--- config.mk ---
export PLATFORM = ihp-sg13g2
export DESIGN_NAME = ff_ctrl
export DESIGN_NICKNAME = d
export VERILOG_FILES = /design/src/rtl/ff_ctrl.sv
export SDC_FILE = /design/constraint.sdc
export NUM_CORES = 1
export LEC_CHECK = 0
export BUFFER_PORTS_ARGS = -buffer_cell sg13g2_buf_4
export CAP_MARGIN = 5
export CORE_ASPECT_RATIO = 0.75
export CORE_MARGIN = 24
export CORE_UTILIZATION = 55
export CTS_CLUSTER_SIZE = 5
export DETAILED_ROUTE_END_ITERATION = 12
export PLACE_DENSITY = 0.91
export SYNTH_ARGS = -nofsm -noshare
export SYNTH_HDL_FRONTEND = slang
export SYNTH_SLANG_ARGS = --single-unit
--- constraint.sdc ---
create_clock -name clk -period 3.6 [get_ports clk]
set_input_delay 0.36 -clock clk [delete_from_list [all_inputs] [get_ports clk]]
set_output_delay 0.36 -clock clk [all_outputs]
set_load 0.1 [all_outputs]
--- src/rtl/ff_ctrl.sv ---
// Writeback forwarding tracker: two independent shift pipes of in-flight results,
// each entry retiring to the register-file write port after a uid-dependent latency.

module ff_ctrl_pipe #(
    parameter int DEPTH     = 7,
    parameter int FLUSH_AGE = 2
) (
    input  logic       clk,
    input  logic       rst,
    input  logic       flush_i,
    input  logic       valid_i,
    input  logic [6:0] rtaddr_i,
    input  logic [2:0] uid_i,
    output logic       ready_o,
    output logic       nxt_valid_o,
    output logic [6:0] nxt_rtaddr_o,
    output logic [2:0] nxt_uid_o,
    output logic [3:0] nxt_cnt_o
);
    typedef struct packed {
        logic       valid;
        logic [6:0] rtaddr;
        logic [2:0] uid;
        logic [2:0] age;
    } slot_t;

    slot_t      slot_q  [DEPTH];
    slot_t      slot_d  [DEPTH];
    slot_t      shift_s [DEPTH];
    logic [2:0] lat_s;
    logic       free_s;
    logic [3:0] cnt_s;

    function automatic logic [2:0] latency(input logic [2:0] uid);
        logic [2:0] l;
        case (uid)
            3'd0:    l = 3'd2;
            3'd1:    l = 3'd6;
            3'd2:    l = 3'd4;
            3'd3:    l = 3'd4;
            3'd4:    l = 3'd6;
            3'd5:    l = 3'd4;
            3'd6:    l = 3'd2;
            default: l = 3'd0;
        endcase
        return l;
    endfunction

    // Ages the entry by one cycle; a flush kills it if its new age is still young.
    function automatic slot_t advance(input slot_t s, input logic flush);
        slot_t r;
        r     = s;
        r.age = (s.age == 3'd7) ? 3'd7 : s.age + 3'd1;
        if (!s.valid || (flush && (int'(r.age) < FLUSH_AGE))) begin
            r = '0;
        end else begin
            r.valid = 1'b1;
        end
        return r;
    endfunction

    // Shift toward slot 0, decide acceptance against the post-shift image, insert.
    always_comb begin
        lat_s  = latency(uid_i);
        free_s = 1'b0;
        cnt_s  = 4'd0;
        for (int i = 0; i < DEPTH - 1; i++) begin
            shift_s[i] = advance(slot_q[i+1], flush_i);
        end
        shift_s[DEPTH-1] = '0;
        for (int i = 0; i < DEPTH; i++) begin
            free_s = free_s | ((i == int'(lat_s) - 1) && !shift_s[i].valid);
        end
        ready_o = valid_i && !flush_i && !rst && ((lat_s == 3'd0) || free_s);
        for (int i = 0; i < DEPTH; i++) begin
            if (ready_o && (i == int'(lat_s) - 1)) begin
                slot_d[i] = {1'b1, rtaddr_i, uid_i, 3'd0};
            end else begin
                slot_d[i] = shift_s[i];
            end
            cnt_s = cnt_s + {3'd0, slot_d[i].valid};
        end
    end

    assign nxt_valid_o  = slot_d[0].valid;
    assign nxt_rtaddr_o = slot_d[0].rtaddr;
    assign nxt_uid_o    = slot_d[0].uid;
    assign nxt_cnt_o    = cnt_s;

    // Slot storage.
    always_ff @(posedge clk or posedge rst) begin
        if (rst) begin
            for (int i = 0; i < DEPTH; i++) begin
                slot_q[i] <= '0;
            end
        end else begin
            for (int i = 0; i < DEPTH; i++) begin
                slot_q[i] <= slot_d[i];
            end
        end
    end
endmodule

module ff_ctrl #(
    parameter int DEPTH     = 7,
    parameter int FLUSH_AGE = 2
) (
    input  logic       clk,
    input  logic       rst,
    input  logic       issue_e_valid,
    input  logic [6:0] issue_e_rtaddr,
    input  logic [2:0] issue_e_uid,
    output logic       issue_e_ready,
    input  logic       issue_o_valid,
    input  logic [6:0] issue_o_rtaddr,
    input  logic [2:0] issue_o_uid,
    output logic       issue_o_ready,
    input  logic       flush,
    output logic       wb_e_en,
    output logic [6:0] wb_e_rtaddr,
    output logic [2:0] wb_e_uid,
    output logic       wb_o_en,
    output logic [6:0] wb_o_rtaddr,
    output logic [2:0] wb_o_uid,
    output logic [3:0] inflight_cnt,
    output logic       busy
);
    logic       e_nv_s, o_nv_s;
    logic [6:0] e_nrt_s, o_nrt_s;
    logic [2:0] e_nuid_s, o_nuid_s;
    logic [3:0] e_ncnt_s, o_ncnt_s;

    logic       wb_e_en_d, wb_e_en_q, wb_o_en_q;
    logic [6:0] wb_e_rt_q, wb_o_rt_q;
    logic [2:0] wb_e_uid_q, wb_o_uid_q;
    logic [3:0] cnt_d, cnt_q;
    logic       busy_q;

    ff_ctrl_pipe #(.DEPTH(DEPTH), .FLUSH_AGE(FLUSH_AGE)) u_even (
        .clk          (clk),
        .rst          (rst),
        .flush_i      (flush),
        .valid_i      (issue_e_valid),
        .rtaddr_i     (issue_e_rtaddr),
        .uid_i        (issue_e_uid),
        .ready_o      (issue_e_ready),
        .nxt_valid_o  (e_nv_s),
        .nxt_rtaddr_o (e_nrt_s),
        .nxt_uid_o    (e_nuid_s),
        .nxt_cnt_o    (e_ncnt_s)
    );

    ff_ctrl_pipe #(.DEPTH(DEPTH), .FLUSH_AGE(FLUSH_AGE)) u_odd (
        .clk          (clk),
        .rst          (rst),
        .flush_i      (flush),
        .valid_i      (issue_o_valid),
        .rtaddr_i     (issue_o_rtaddr),
        .uid_i        (issue_o_uid),
        .ready_o      (issue_o_ready),
        .nxt_valid_o  (o_nv_s),
        .nxt_rtaddr_o (o_nrt_s),
        .nxt_uid_o    (o_nuid_s),
        .nxt_cnt_o    (o_ncnt_s)
    );

    // Same-register writes in one cycle: the odd pipe holds the younger result.
    always_comb begin
        wb_e_en_d = e_nv_s;
        if (e_nv_s && o_nv_s && (e_nrt_s == o_nrt_s)) begin
            wb_e_en_d = 1'b0;
        end else begin
            wb_e_en_d = e_nv_s;
        end
        cnt_d = e_ncnt_s + o_ncnt_s;
    end

    // Writeback port and occupancy registers.
    always_ff @(posedge clk or posedge rst) begin
        if (rst) begin
            wb_e_en_q  <= 1'b0;
            wb_e_rt_q  <= 7'd0;
            wb_e_uid_q <= 3'd0;
            wb_o_en_q  <= 1'b0;
            wb_o_rt_q  <= 7'd0;
            wb_o_uid_q <= 3'd0;
            cnt_q      <= 4'd0;
            busy_q     <= 1'b0;
        end else begin
            wb_e_en_q  <= wb_e_en_d;
            wb_e_rt_q  <= e_nrt_s;
            wb_e_uid_q <= e_nuid_s;
            wb_o_en_q  <= o_nv_s;
            wb_o_rt_q  <= o_nrt_s;
            wb_o_uid_q <= o_nuid_s;
            cnt_q      <= cnt_d;
            busy_q     <= (cnt_d != 4'd0);
        end
    end

    assign wb_e_en      = wb_e_en_q;
    assign wb_e_rtaddr  = wb_e_rt_q;
    assign wb_e_uid     = wb_e_uid_q;
    assign wb_o_en      = wb_o_en_q;
    assign wb_o_rtaddr  = wb_o_rt_q;
    assign wb_o_uid     = wb_o_uid_q;
    assign inflight_cnt = cnt_q;
    assign busy         = busy_q;
endmodule

# Yosys cells after proc, flatten, opt, wreduce, memory -nomap -nowiden
# Index checks and enable logic that the tools add are counted.
# totals
register_bits	195
latch_bits	0
ramBits	0
rom_bits	0
in_bits	25
output_inout_bits	29
elab_cells	284
n_memories	0
# op_classes
n_addsub	27
n_mul	0
div	0
n_lt_le_gt_ge	12
n_eq_ne	37
n_shift	0
n_mux	53
bitwise_logic	12
n_reduce_logical	87
# op_table
op	n
$mux W14	14
$eq A4 B32 Y1 const A	6
$mux W13	12
$eq A3 B32 Y1 const A	4
$eq A2 B32 Y1 const A	2
$logic_not A32 Y1	2
$eq A3 B3 Y1 const B	18
$logic_and A1 B1 Y1	46
$add A4 B1 Y4	10
$add A3 B1 Y3 const B	12
$lt A3 B2 Y1 const B	12
$mux W3	12
$pmux W3 S3	2
$logic_not A1 Y1	14
$logic_or A1 B1 Y1	14
$mux W1	13
$eq A3 B2 Y1 const B	4
$logic_not A3 Y1	4
$or A1 B1 Y1	12
$reduce_or A2 Y1	4
$sub A3 B1 Y4 const B	2
$eq A7 B7 Y1	1
$eq A3 B1 Y1 const B	2
$reduce_or A3 Y1	2
other kinds (3)	4

# Longest topological paths before layout
# Gate-level depths: netlist of the first run.
# depth
ltp_word	24
ltp_mapped	13

# Cells and area by module
# Synthesis of the first run repeated with hierarchy kept, for this count alone.
# hier_totals
cells_unflattened	526
hier_area_um2	10805.5
# by_module_without_submodules
module	n_inst	cells_each	area_per_inst_um2
ff_ctrl_pipe (u_even)	1	235	4551.9
ff_ctrl_pipe (u_odd)	1	231	4539.0
ff_ctrl	1	60	1714.6

# Least setup slack after synthesis of the first run
# Ideal clock, no wire load.
# synth_timing
path_type	input to register
startpoint	input port flush
endpoint	register cnt_q[3], in the netlist inflight_cnt[3]
setup_time_ps	129
t_arrival_ps	1926
setup_slack_ps	1545
cell_stages	12
n_path_buf	1
path_cell_list	buf_8 -> or2_1 -> nor4_2 -> or2_2 -> xnor2_1 -> xnor2_1 -> o21ai_1 -> a221oi_1 -> xnor2_1 -> xnor2_1 -> a21oi_1 -> nor3_2
# synth_rtl
element	line_no	source
start, declared	118	input logic flush,
end signal, assigned	196	cnt_q <= cnt_d;
end, declared	136	logic [3:0] cnt_d, cnt_q;

# Worst setup path after layout of the first run
# layout_timing
startpoint	register u_even.slot_q[70] (netlist name)
endpoint	register cnt_q[3], in the netlist inflight_cnt[3]
# layout_between
elab_chain_len	23
elab_cells_between_ends	37
# layout_rtl
element	line_no	source
start, declared	27	slot_t slot_q [DEPTH];
start signal, assigned by index	98	slot_q[i] <= slot_d[i];
$add A3 B1 Y3 / $eq A3 B3 Y1 (equally long branches)	53	r.age = (s.age == 3'd7) ? 3'd7 : s.age + 3'd1;
$mux W3 *	53	
$lt A3 B2 Y1 *	54	if (!s.valid || (flush && (int'(r.age) < FLUSH_AGE))) begin
$logic_and A1 B1 Y1 *	54	
$logic_or A1 B1 Y1 *	54	
$logic_and A1 B1 Y1	72	free_s = free_s | ((i == int'(lat_s) - 1) && !shift_s[i].valid);
$or A1 B1 Y1 (6 in series)	72	
$logic_or A1 B1 Y1	74	ready_o = valid_i && !flush_i && !rst && ((lat_s == 3'd0) || free_s);
$logic_and A1 B1 Y1	74	
$logic_and A1 B1 Y1	76	if (ready_o && (i == int'(lat_s) - 1)) begin
$mux W14	76	
$add A1 B1 Y2	81	cnt_s = cnt_s + {3'd0, slot_d[i].valid};
$add A4 B1 Y4 (4 in series)	81	
$add A4 B1 Y4 *	81	
$add A4 B4 Y4 *	175	cnt_d = e_ncnt_s + o_ncnt_s;
net cnt_d[3]	136	
# Mark *: on every way through the listed nets, which the timed path passes. The rest lies on a longest branch.

==> results of run 1 <==
-- final cells by class --
class / instances / area [um^2] / area share [%]
tie: 2 / 14.5 / 0.115
clock buffer: 49 / 1500 / 11.9
multi-input combinational: 272 / 2700 / 21.3
inverter: 45 / 245 / 1.93
clock inverter: 16 / 87.1 / 0.688
sequential: 144 / 7050 / 55.7
timing repair buffer: 93 / 1060 / 8.37
-- cells in the mapped netlist, drive strengths merged (2+ instances only) --
library cell	number	area (um^2)
nand2	26	189
xor2	5	72.6
nand4	3	32.7
nor2	21	160
inv	45	245
and2	86	780
xnor2	17	247
mux2	2	36.3
a21o	6	76.2
dfrbpq	144	7050
a21oi	14	149
o21ai	13	118
nand3	5	45.4
a22oi	32	347
nor2b	8	72.6
nor4	3	43.5
or2	5	47.2
a221oi	3	43.5
nand2b	8	72.6
nor3	11	114
buf	17	140
-- worst register-to-register path, delay by kind of cell (launching register included) --
family | cells | stage delay (ns)
AOI/OAI and AO/OA | 2 | 0.27
xor gates and xnor gates | 5 | 1.03
DFF | 1 | 0.16
and+or+nand+nor | 4 | 0.50
-- how the worst min path moves through the flow --
stage | cells past startpoint | endpoint | start
after floorplan | 0 | u_odd.slot_q[43] | u_odd.slot_q[28]
after global placement | 1 | u_even.slot_q[71] | u_even.slot_q[57]
after detailed placement | 1 | u_even.slot_q[62] | u_even.slot_q[48]
after CTS | 2 | u_even.slot_q[26] | issue_e_rtaddr[6]
after global routing | 2 | u_even.slot_q[23] | issue_e_rtaddr[3]
final | 2 | u_odd.slot_q[24] | issue_o_rtaddr[4]
-- routing by layer --
layer,up-vias,GRT usage (%),part of all wire [%]
Metal2,1744,18.4,53
Metal5,-,0,0.16
Metal3,129,10.9,43
Metal1,1947,-,-
Metal4,2,0.140,3.7
-- registers in the layout (all words and copies together), names as in the netlist --
register	cells
wb_o_rtaddr	7
u_even.slot_q	58
u_odd.slot_q	59
wb_o_en	1
inflight_cnt	4
busy	1
wb_o_uid	3
wb_e_en	1
wb_e_rtaddr	7
wb_e_uid	3
-- metrics by stage --
stage	setup slack, ns	cell area, um^2	instances
3_3_place_gp	1.37	11100	556
6_report	1.51	12700	621
4_1_cts	1.55	12700	621
3_5_place_dp	1.20	11100	556
2_1_floorplan	0.576	10200	480
5_1_grt	1.37	12700	621
-- cell usage in the layout (no fill, tap or decap), types with 2 or more instances in the layout --
cell / n
dfrbpq_1: 144
and2_1: 86
inv_1: 61
buf_4: 53
buf_1: 40
buf_8: 33
a22oi_1: 32
nand2_1: 26
nor2_1: 19
xnor2_1: 17
buf_16: 16
o21ai_1: 13
a21oi_1: 10
nor3_1: 9
nor2b_1: 8
nand2b_1: 8
a21o_1: 6
xor2_1: 5
nand3_1: 5
a21oi_2: 4
or2_1: 4
a221oi_1: 3
nand4_1: 3
mux2_1: 2
nor2_2: 2
nor4_1: 2
nor3_2: 2
tielo: 2
-- logic make-up after synthesis --
logic type / share of synthesized area, %
other: 0.0715
flip-flops: 69.5
AND/OR/NAND/NOR: 15.9
buffers and inverters: 3.79
AO/OA/AOI/OAI: 7.23
XOR/XNOR: 3.15
multiplexers: 0.358
-- power groups by stage --
stage          Clock [mW]  Combinational [mW]  Sequential [mW]
2_1_floorplan           0              0.0607             2.25
3_3_place_gp            0               0.137             2.21
3_5_place_dp            0               0.143             2.21
4_1_cts              1.90               0.145             2.20
5_1_grt              1.98               0.155             2.20
6_report             1.90               0.144             2.20
==> results by group, run 1 <==
Global route
  – All-Layer GR Usage: 7.15%
  – Number of global-route vias before repair: 3902
  – Final global-route overflow total: 0
  – Antenna violations before repair: 0
  – Global-route wire length before repair: 27900 um
  – Largest net degree at the start of global routing: 17

Floorplan
  – Die area: 33900 um^2
  – Tapcell count: 0
  – Die W: 205 um
  – I/O pins: 54
  – Rows: 30
  – Initial Util: a little under three fifths
  – Area of the core: 17700 um^2
  – Die Height: 166 um

Yosys
  – Unique cell type count in the Yosys netlist: 32
  – Main synth FF type: dfrbpq_1
  – Post-Syn Area: 10100 um^2
  – Seq/Total Area, Yosys: a little over two thirds
  – Cells after synthesis: between 400 and 500
  – Synthesized flop and latch total: 144
  – Avg Cell Area, Syn: 21.2 um^2
  – Ys Warns: 1

CTS
  – Sink Count: 144
  – CTS resizes: 0
  – Inserted Clock Buffers: a little under 50
  – Later-pin clock latency in the skew report: 0.37 ns
  – Clk slew on worst S/H paths: 0.03 ns
  – CTS root buf: buf_8
  – TritonCTS clock tree: done
  – Post-CTS Hold Buffers: 0
  – Max Root-Sink Buffers: 3
  – Setup bufs post-CTS: 0
  – Htree depth: 5

Critical path
  – Startpoint Class: flop
  – Reg-to-reg endpoint: inflight_cnt[3]
  – CP Class: flop to flop
  – Worst path bufs/invs: 0
  – Worst-path fanout max: 7
  – Setup slack, reg-to-reg: roughly 1.5 ns
  – Critical Path AT: 2.33 ns
  – WP depth: 11
  – Slowest stage delay, CP: roughly 0.29 ns
  – Number of cells on the worst reg-to-reg path: 11
  – WP data required: 3.83 ns
  – Worst setup endpoint: inflight_cnt[3]
  – Worst Setup SP: u_even.slot_q[70]
  – Worst Setup End Kind: flop
  – CP max-delay cell: xnor2_1
  – Critical path's top delay family: XOR/XNOR gates
  – RR Startpoint: u_even.slot_q[70]
  – Crit-path cells: nor2_1, a21oi_2, xnor2_1, xnor2_1, xnor2_1, xnor2_1, xnor2_1, nor2_1, nor3_1, a21oi_1, nor3_2
  – Most common cell on crit path: xnor2_1

Timing
  – Worst Tran Pin Value: just over 0.4 ns
  – Fin crit share: 58.2%
  – Final setup vio count: 0
  – Fmax: 477 MHz
  – Slew Limit Headroom: 83.6%
  – Fin Setup TNS: 0 ns
  – Pins over their fanout limit: 1
  – Pins Over Slew Limit: 0
  – Fin crit period: 2.09 ns
  – Unrepaired setup endpoints after global routing: false
  – Final Hold Vio Count: 0
  – Clock skew: 0.00739 ns
  – Final hold slack: 0.159 ns

Power
  – Seq pwr share: 51.9%
  – Leakage power total: 435 nW
  – Int Pwr: between 3 and 4 mW
  – Net Sw Power: 672 uW
  – Total power: 4.24 mW
  – Pwr Density: 335 nW/um^2
  – Comb power frac: around 3.4%
  – Switching share of power: 15.9%
  – Clock share of power: 44.7%
  – Peak VDD IR: around 5.3 mV

Cells and area
  – Synthesis-to-finish area growth: 24.8%
  – Ant diodes: 0
  – Final Core Density: 71.4%
  – Nets: 632
  – Fraction of layout cells with a size suffix above 1: 18.0%
  – Filler cells: roughly 670

Routing
  – DRT Metal2 WL: 9300 um
  – DRC viols: 0
  – Drt total wl: 17600 um
  – Metal3 WL post-DR: 7590 um
  – Starting DRT DRC Count: 292
  – Vias: 3822
  – Avg Vias per Cell: 6.15
  – Wire length on Metal4: 654 um
  – DRT Pass-1 Iters: 4
  – ANT nets after route: 0
  – Wirelength per Cell: 28.3 um

Placed design
  – DP Wirelength: 12500 um
  – Buffers on Ports: 53
  – GPL Wtd Cong: 0.515

Run
  – Maxcap violations: 0

Outcome
  – Failing checks: fanout limit
  – Status: finished with violations

Worst hold path
  – Hold Path Class: primary input to flop
No activity file was read; power rests on OpenSTA's default activity.
==> run 2: changes to the inputs <==
--- a/config.mk
+++ b/config.mk
@@ -9,10 +9,10 @@
 export CAP_MARGIN = 5
 export CORE_ASPECT_RATIO = 0.75
 export CORE_MARGIN = 24
-export CORE_UTILIZATION = 55
+export CORE_UTILIZATION = 51
 export CTS_CLUSTER_SIZE = 5
 export DETAILED_ROUTE_END_ITERATION = 12
-export PLACE_DENSITY = 0.91
+export PLACE_DENSITY = 0.89
 export SYNTH_ARGS = -nofsm -noshare
 export SYNTH_HDL_FRONTEND = slang
 export SYNTH_SLANG_ARGS = --single-unit
==> constraint.sdc (replaced) <==
create_clock -name clk -period 1.9 [get_ports clk]
set_input_delay 0.19 -clock clk [delete_from_list [all_inputs] [get_ports clk]]
set_output_delay 0.19 -clock clk [all_outputs]
set_load 0.1 [all_outputs]
==> run 2 against run 1 <==
Compared with the run above:
- combinational power rose by 130%
- largest cell class unchanged
- critical endpoint is now busy
- clock skew decreased by 0.0010 ns
- count of clock-buffer cells in the layout stayed put
- via count up 7.4%
- the run still ends with fanout limit unresolved
- critical path depth rose by 4
- sequential share of layout area shrank 2.3 points
- clock power rose by 89%
- largest power group unchanged
- register-to-register slack lost 1.5 ns
==> results by group, run 2 (synthesis results as in run 1) <==
CTS
  – Later-pin clock latency in the skew report: 0.36 ns (about the same)
  – Inserted Clock Buffers: 49 (unchanged)
  – Sink Count: 144 (unchanged)
  – Clk slew on worst S/H paths: 0.03 ns (about the same)
  – CTS root buf: buf_8
  – TritonCTS clock tree: done
  – Max Root-Sink Buffers: 3 (unchanged)
  – Htree depth: 5 (unchanged)

Placed design
  – Worst slack, placed: -0.161 ns (-1.36 ns)
  – GPL Wtd Cong: 0.520 (+0.91%)
  – Post-Place Cells: 579 (+4.1%)
  – DP Wirelength: 12800 um (+2.8%)
  – Area after DPL: 11200 um^2 (+1.5%)
  – Buffers on Ports: 53 (unchanged)

Floorplan
  – Rows: 31 (+3.3%)
  – Die area: 35900 um^2 (+5.8%)
  – Die W: 211 um (+2.9%)
  – Area of the core: 19100 um^2 (+7.5%)
  – Initial Util: 53.2% (-4.0 points)
  – I/O pins: 54 (unchanged)
  – Tapcell count: 0 (unchanged)
  – Die Height: 170 um (+2.7%)

Worst hold path
  – Hold Path Origin: issue_e_uid[0]
  – Hold Path Class: primary input to flop
  – Hold Crit Depth: 2 (unchanged)
  – Hold EP: u_even.slot_q[19]

Routing
  – Wirelength per Cell: 28.1 um (-0.79%)
  – Drt total wl: 18800 um (+6.7%)
  – Metal3 WL post-DR: 8020 um (+5.7%)
  – ANT nets after route: 0 (unchanged)
  – Wire length on Metal4: 646 um (-1.2%)
  – Vias: 4103 (+7.4%)
  – Avg Vias per Cell: 6.14 (-0.20%)
  – DRC viols: 0 (unchanged)
  – DRT Metal2 WL: 10100 um (+8.2%)
  – DRT Pass-1 Iters: 4 (unchanged)
  – Starting DRT DRC Count: 276 (-5.5%)

Power
  – Pwr Density: 612 nW/um^2 (+83%)
  – Seq pwr share: 51.5% (-0.4 points)
  – Peak VDD IR: 6.87 mV (+29%)
  – Switching share of power: 16.0% (+0.15 points)
  – Comb power frac: 4.0% (+0.6 points)
  – Int Pwr: 6.79 mW (+90%)
  – Clock share of power: 44.5% (-0.2 points)
  – Leakage power total: 495 nW (+14%)
  – Net Sw Power: 1.29 mW (+93%)
  – Total power: 8.09 mW (+91%)

Critical path
  – Number of cells on the worst reg-to-reg path: 15 (+4)
  – WP data required: 2.13 ns (-1.70 ns)
  – Worst Setup End Kind: flop
  – Critical Path AT: 2.11 ns (-0.22 ns)
  – RR Startpoint: u_even.slot_q[70]
  – WP depth: 15 (+4)
  – CP max-delay cell: xnor2_1
  – Most common cell on crit path: xnor2_1
  – Setup slack, reg-to-reg: 0.02 ns (-1.48 ns)
  – Critical path's top delay family: XOR/XNOR gates
  – CP Class: flop to flop
  – Crit-path cells: nor2_2, a21oi_2, xnor2_1, xnor2_1, xnor2_1, buf_1, xnor2_1, buf_1, a21o_1, o21ai_1, xnor2_1, buf_2, buf_1, nor4_2, o21ai_1
  – Slowest stage delay, CP: 0.18 ns (-0.11 ns)
  – Worst path bufs/invs: 4 (+4)
  – Worst Setup SP: u_even.slot_q[70]
  – Reg-to-reg endpoint: busy
  – Worst-path fanout max: 6 (-1)
  – Startpoint Class: flop

Cells and area
  – Nets: 679 (+7.4%)
  – Fraction of layout cells with a size suffix above 1: 18.6% (+0.53 points)
  – Regs by FF count: u_odd.slot_q x59, u_even.slot_q x58
  – Final cell count without fillers: 668 (+7.6%)
  – Top reg by flops: u_odd.slot_q
  – Most frequent cells in the layout: 144 x dfrbpq_1, 86 x and2_1, 69 x buf_1
  – Ant diodes: 0 (unchanged)
  – Commonest non-fill, non-tap cell in the layout: dfrbpq_1
  – Max FFs per register: 59 (unchanged)
  – Synthesis-to-finish area growth: 30.1%
  – Final instance area: 13200 um^2 (+4.3%)

Timing
  – Fmax: 533 MHz (+12%)
  – Pins Over Slew Limit: 0 (unchanged)
  – Unrepaired setup endpoints after global routing: true
  – Clock skew: 0.00636 ns (-0.00104 ns)
  – Slew Limit Headroom: 84.9% (+1.3 points)
  – Final worst setup slack: 0.0244 ns (-1.48 ns)
  – Worst Tran Pin Value: 0.378 ns (-0.0334 ns)
  – Final setup vio count: 0 (unchanged)
  – Final Hold Vio Count: 0 (unchanged)
  – Fin crit period: 1.88 ns (-0.219 ns)
  – Fin crit share: 98.7% (+41 points)
  – Pins over their fanout limit: 1 (unchanged)

Global route
  – Final global-route overflow total: 0 (unchanged)
  – Largest net degree at the start of global routing: 17 (unchanged)
  – Antenna violations before repair: 0 (unchanged)
  – All-Layer GR Usage: 7.06% (-0.091 points)
  – Global-route wire length before repair: 29100 um (+4.4%)
  – Number of global-route vias before repair: 4111 (+5.4%)

Outcome
  – Status: finished with violations
  – Failing checks: fanout limit

Run
  – Maxcap violations: 0 (unchanged)
[run 2: cell types whose count changed in the layout (fill, tap and decap cells not counted), sizes merged]
cell	change
buf	+31
dlygate4sd3	+16
[run 2: power groups by stage]
stage	registers [mW]	clock network [mW]	logic (mW)
floorplan	4.25	0	0.115
global placement	4.19	0	0.270
detailed placement	4.19	0	0.282
CTS	4.16	3.61	0.308
global route	4.16	3.77	0.351
finish	4.16	3.60	0.327
[run 2: cell type report]
type / count / area (um^2)
Sequential cell: 144 / 7050
Multi-Input combinational cell: 272 / 2750
Timing Repair Buffer: 140 / 1550
Tie cell: 2 / 14.5
Clock inverter: 16 / 87.1
Fill cell: 741 / 5860
Inverter: 45 / 247
Clock buffer: 49 / 1500
[run 2: what timing repair did]
action / 4_1_cts / 5_1_grt
endpoints found under the hold margin: 16 / 0
pin swaps: 5 / 12
gates cloned: 0 / 0
setup buffers: 0 / 8
hold buffers: 16 / 0
endpoints found under the setup margin: 1 / 4
gates resized for setup: 3 / 7
[run 2: routing by layer]
metal / vias to the layer above / track usage (%) / part of all wire, %
Metal5: - / 0 / 0.091
Metal4: 3 / 0.136 / 3.4
Metal3: 125 / 10.9 / 43
Metal2: 1916 / 18.0 / 54
Metal1: 2059 / - / -
[run 2: through the flow]
| stage | utilization [%] | hold slack (ns) | setup TNS [ns] |
|---|---|---|---|
| 6_report | 69.3 | 0.0141 | 0 |
| 3_3_place_gp | 59.0 | 0.214 | 0 |
| 2_1_floorplan | - | 0.221 | 0 |
| 5_1_grt | 69.3 | 0.0100 | -0.212 |
| 4_1_cts | 68.7 | 0.00398 | 0 |
| 3_5_place_dp | 59.0 | 0.207 | -0.543 |
[run 2: how the worst max path moves through the flow]
stage	end	slack, ns
floorplan	inflight_cnt[3]	0.02
global placement	inflight_cnt[3]	0.02
detailed placement	inflight_cnt[3]	-0.16
CTS	inflight_cnt[3]	0.01
global route	busy	-0.09
finish	busy	0.02
[run 2: worst reg2reg max path, stage delays in order, from the launching register on]
cell      delay (ns)
dfrbpq_1        0.17
nor2_2          0.08
a21oi_2         0.08
xnor2_1         0.12
xnor2_1         0.12
xnor2_1         0.18
buf_1           0.12
xnor2_1         0.10
buf_1           0.11
a21o_1          0.11
o21ai_1         0.07
xnor2_1         0.12
buf_2           0.12
buf_1           0.09
nor4_2          0.09
o21ai_1         0.07
==> run 3: changes to the inputs <==
--- a/config.mk
+++ b/config.mk
@@ -9,10 +9,11 @@
 export CAP_MARGIN = 5
 export CORE_ASPECT_RATIO = 0.75
 export CORE_MARGIN = 24
-export CORE_UTILIZATION = 51
+export CORE_UTILIZATION = 52
 export CTS_CLUSTER_SIZE = 5
 export DETAILED_ROUTE_END_ITERATION = 12
 export PLACE_DENSITY = 0.89
 export SYNTH_ARGS = -nofsm -noshare
 export SYNTH_HDL_FRONTEND = slang
+export SYNTH_HIERARCHICAL = 1
 export SYNTH_SLANG_ARGS = --single-unit
==> run 3 against run 2 <==
Compared with the run above:
- the flow still finishes with violations (fanout limit)
- hold slack better by 0.040 ns
- via count grew 9.7%
- synthesized area is 6.5% higher
- first-iteration DRC count up 12%
==> results by group, run 3 <==
Outcome
  – Status: finished with violations
  – Failing checks: fanout limit

Critical path
  – RR Startpoint: u_even/slot_q[72]
  – Number of cells on the worst reg-to-reg path: 12 (-3)
  – Critical Path AT: 2.11 ns (about the same)
  – CP Class: flop to flop
  – Worst-path fanout max: 4 (-2)
  – Worst Setup End Kind: flop
  – Startpoint Class: flop
  – Reg-to-reg endpoint: busy
  – Setup slack, reg-to-reg: 0.04 ns (about the same)
  – WP data required: 2.15 ns (+0.02 ns)

CTS
  – Clk slew on worst S/H paths: 0.03 ns (about the same)
  – TritonCTS clock tree: done
  – Htree depth: 5 (unchanged)
  – Later-pin clock latency in the skew report: 0.37 ns (about the same)
  – Inserted Clock Buffers: 49 (unchanged)
  – Max Root-Sink Buffers: 3 (unchanged)
  – CTS root buf: buf_8
  – Sink Count: 144 (unchanged)

Routing
  – Vias: 4499 (+9.7%)
  – DRT Pass-1 Iters: 4 (unchanged)
  – Uppermost layer routed: Metal4
  – Starting DRT DRC Count: 310 (+12%)
  – DRT Metal2 WL: 11200 um (+11%)
  – Avg Vias per Cell: 6.44 (+4.8%)
  – Wire length on Metal4: 1190 um (+84%)
  – Wirelength per Cell: 30.4 um (+8.4%)
  – Metal3 WL post-DR: 8880 um (+11%)
  – DRC viols: 0 (unchanged)
  – Drt total wl: 21300 um (+13%)
  – ANT nets after route: 0 (unchanged)

Global route
  – Largest net degree at the start of global routing: 17 (unchanged)
  – Global-route wire length before repair: 32100 um (+10%)
  – All-Layer GR Usage: 7.61% (+0.54 points)
  – Antenna violations before repair: 0 (unchanged)
  – Final global-route overflow total: 0 (unchanged)
  – Number of global-route vias before repair: 4444 (+8.1%)

Power
  – Leakage power total: 530 nW (+7.2%)
  – Pwr Density: 597 nW/um^2 (-2.5%)
  – Peak VDD IR: 11.7 mV (+71%)

Yosys
  – Post-Syn Area: 10800 um^2 (+6.5%)
  – Count leader, synth: dfrbpq_1
  – Cells after synthesis: 526 (+9.8%)
  – Post-synth top area share: 65.3% (-4.2 points)
  – Seq/Total Area, Yosys: 65.3% (-4.2 points)
  – Ys Warns: 5 (+4)
  – Main synth FF type: dfrbpq_1
  – Avg Cell Area, Syn: 20.5 um^2 (-3.0%)
  – Synthesized flop and latch total: 144 (unchanged)
  – Ranking of synthesized cells by area: dfrbpq_1 65%, and2_1 7.2%, a22oi_1 2.9%, xnor2_1 2.6%, buf_1 2.4%
  – Unique cell type count in the Yosys netlist: 42 (+31%)
  – Commonest cells post-synth: 144 x dfrbpq_1, 86 x and2_1, 41 x inv_1
  – Area leader, netlist: dfrbpq_1

Placed design
  – Worst slack, placed: -0.0413 ns (+0.120 ns)
  – DP Wirelength: 13500 um (+5.3%)
  – Post-Place Cells: 607 (+4.8%)
  – Buffers on Ports: 53 (unchanged)
  – GPL Wtd Cong: 0.511 (-1.7%)

Timing
  – Pins over their fanout limit: 1 (unchanged)
  – Pins Over Slew Limit: 0 (unchanged)
  – Final worst setup slack: 0.0383 ns (+0.0139 ns)
  – Slew Limit Headroom: 80.5% (-4.4 points)
  – Worst Tran Pin Value: 0.488 ns (+0.110 ns)
  – Fmax: 537 MHz (+0.75%)
  – Fin crit period: 1.86 ns (-0.0139 ns)
  – Clock skew: 0.0120 ns (+0.00561 ns)
  – Fin Setup TNS: 0 ns (unchanged)
  – Final hold slack: 0.0541 ns (+0.0400 ns)
  – Final setup vio count: 0 (unchanged)
  – Final Hold Vio Count: 0 (unchanged)
  – Fin crit share: 98.0% (-0.73 points)

Cells and area
  – Regs by FF count: u_even/slot_q x59, u_odd/slot_q x58
  – Most frequent cells in the layout: 142 x dfrbpq_1, 85 x and2_1, 75 x buf_1
  – Final cell count without fillers: 699 (+4.6%)
  – Max FFs per register: 59 (unchanged)
  – Nets: 710 (+4.6%)
  – Fraction of layout cells with a size suffix above 1: 18.2% (-0.39 points)
  – Commonest non-fill, non-tap cell in the layout: dfrbpq_1
  – Synthesis-to-finish area growth: 25.9%
  – Ant diodes: 0 (unchanged)
  – Final Core Density: 67.7% (-1.5 points)
  – Top reg by flops: u_even/slot_q

Floorplan
  – Tapcell count: 0 (unchanged)
  – Area of the core: 20100 um^2 (+5.4%)
  – Initial Util: 53.8% (+0.57 points)
  – Die Height: 173 um (+1.6%)
  – Rows: 32 (+3.2%)
  – I/O pins: 54 (unchanged)
  – Die W: 214 um (+1.7%)
  – Die area: 37100 um^2 (+3.3%)

Worst hold path
  – Hold Path Class: primary input to flop
  – Hold EP: u_even/slot_q[19]
  – Hold Crit Depth: 3 (+1)
  – Hold Path Origin: issue_e_uid[2]

Run
  – Maxcap violations: 0 (unchanged)
-- run 3: power breakdown --
group	internal [mW]	switching, mW
registers	4.15	0.0126
clock network	2.52	1.12
logic	0.115	0.205
total	6.78	1.33
-- run 3: cell type report --
class / count / area, um^2
Sequential cell: 144 / 7060
Fill cell: 823 / 6480
Multi-Input combinational cell: 296 / 3090
Timing Repair Buffer: 147 / 1590
Clock buffer: 49 / 1500
Inverter: 43 / 241
Clock inverter: 16 / 87.1
Tie cell: 4 / 29.0
-- run 3: stage by stage --
step / instance area (um^2) / power (mW)
floorplan: 10800 / 4.38
global placement: 11700 / 4.48
global route: 13600 / 8.32
finish: 13600 / 8.12
CTS: 13500 / 8.11
detailed placement: 11700 / 4.49
-- run 3: worst max path at each step --
stage,from,depth (start not counted),slack [ns],endpoint
final,u_even/slot_q[72],12,0.04,busy
after global routing,u_even/slot_q[55],13,-0.07,busy
after CTS,u_even/slot_q[55],12,0.001,busy
after detailed placement,flush,13,-0.04,busy
after global placement,flush,12,0.05,busy
after floorplan,issue_o_uid[0],6,0.002,u_odd/slot_q[46]
-- run 3: critical path, cell delays in order (launching register included) --
cell and delay [ns]:
dfrbpq_1 0.17, nor3_2 0.17, nand3_1 0.16, nand4_1 0.08
buf_2 0.10, mux2_1 0.16, a221oi_1 0.19, xnor2_1 0.17
buf_2 0.13, mux2_2 0.18, a22oi_1 0.10, o21ai_1 0.08
nand2b_1 0.05
-- run 3: kinds of logic after synthesis --
logic type | share of synthesized area (%)
other | 0.134
buffers and inverters | 5.99
AOI/OAI and AO/OA | 7.70
and+or+nand+nor | 16.9
xor gates and xnor gates | 3.63
DFF | 65.3
muxes | 0.353
-- run 3: timing repair --
item                                   in CTS  in global routing
resized for setup                           1                  3
setup buffers                               1                 12
setup endpoints to repair                   1                  3
pin swaps                                   1                 11
endpoints found under the hold margin      14                  1
hold buffers                               14                  1
-- run 3: per-layer routing --
layer | track usage, % | vias up
Metal1 | - | 2166
Metal2 | 19.7 | 2122
Metal3 | 11.5 | 211
Metal4 | 0.0466 | 0
Metal5 | 0 | -
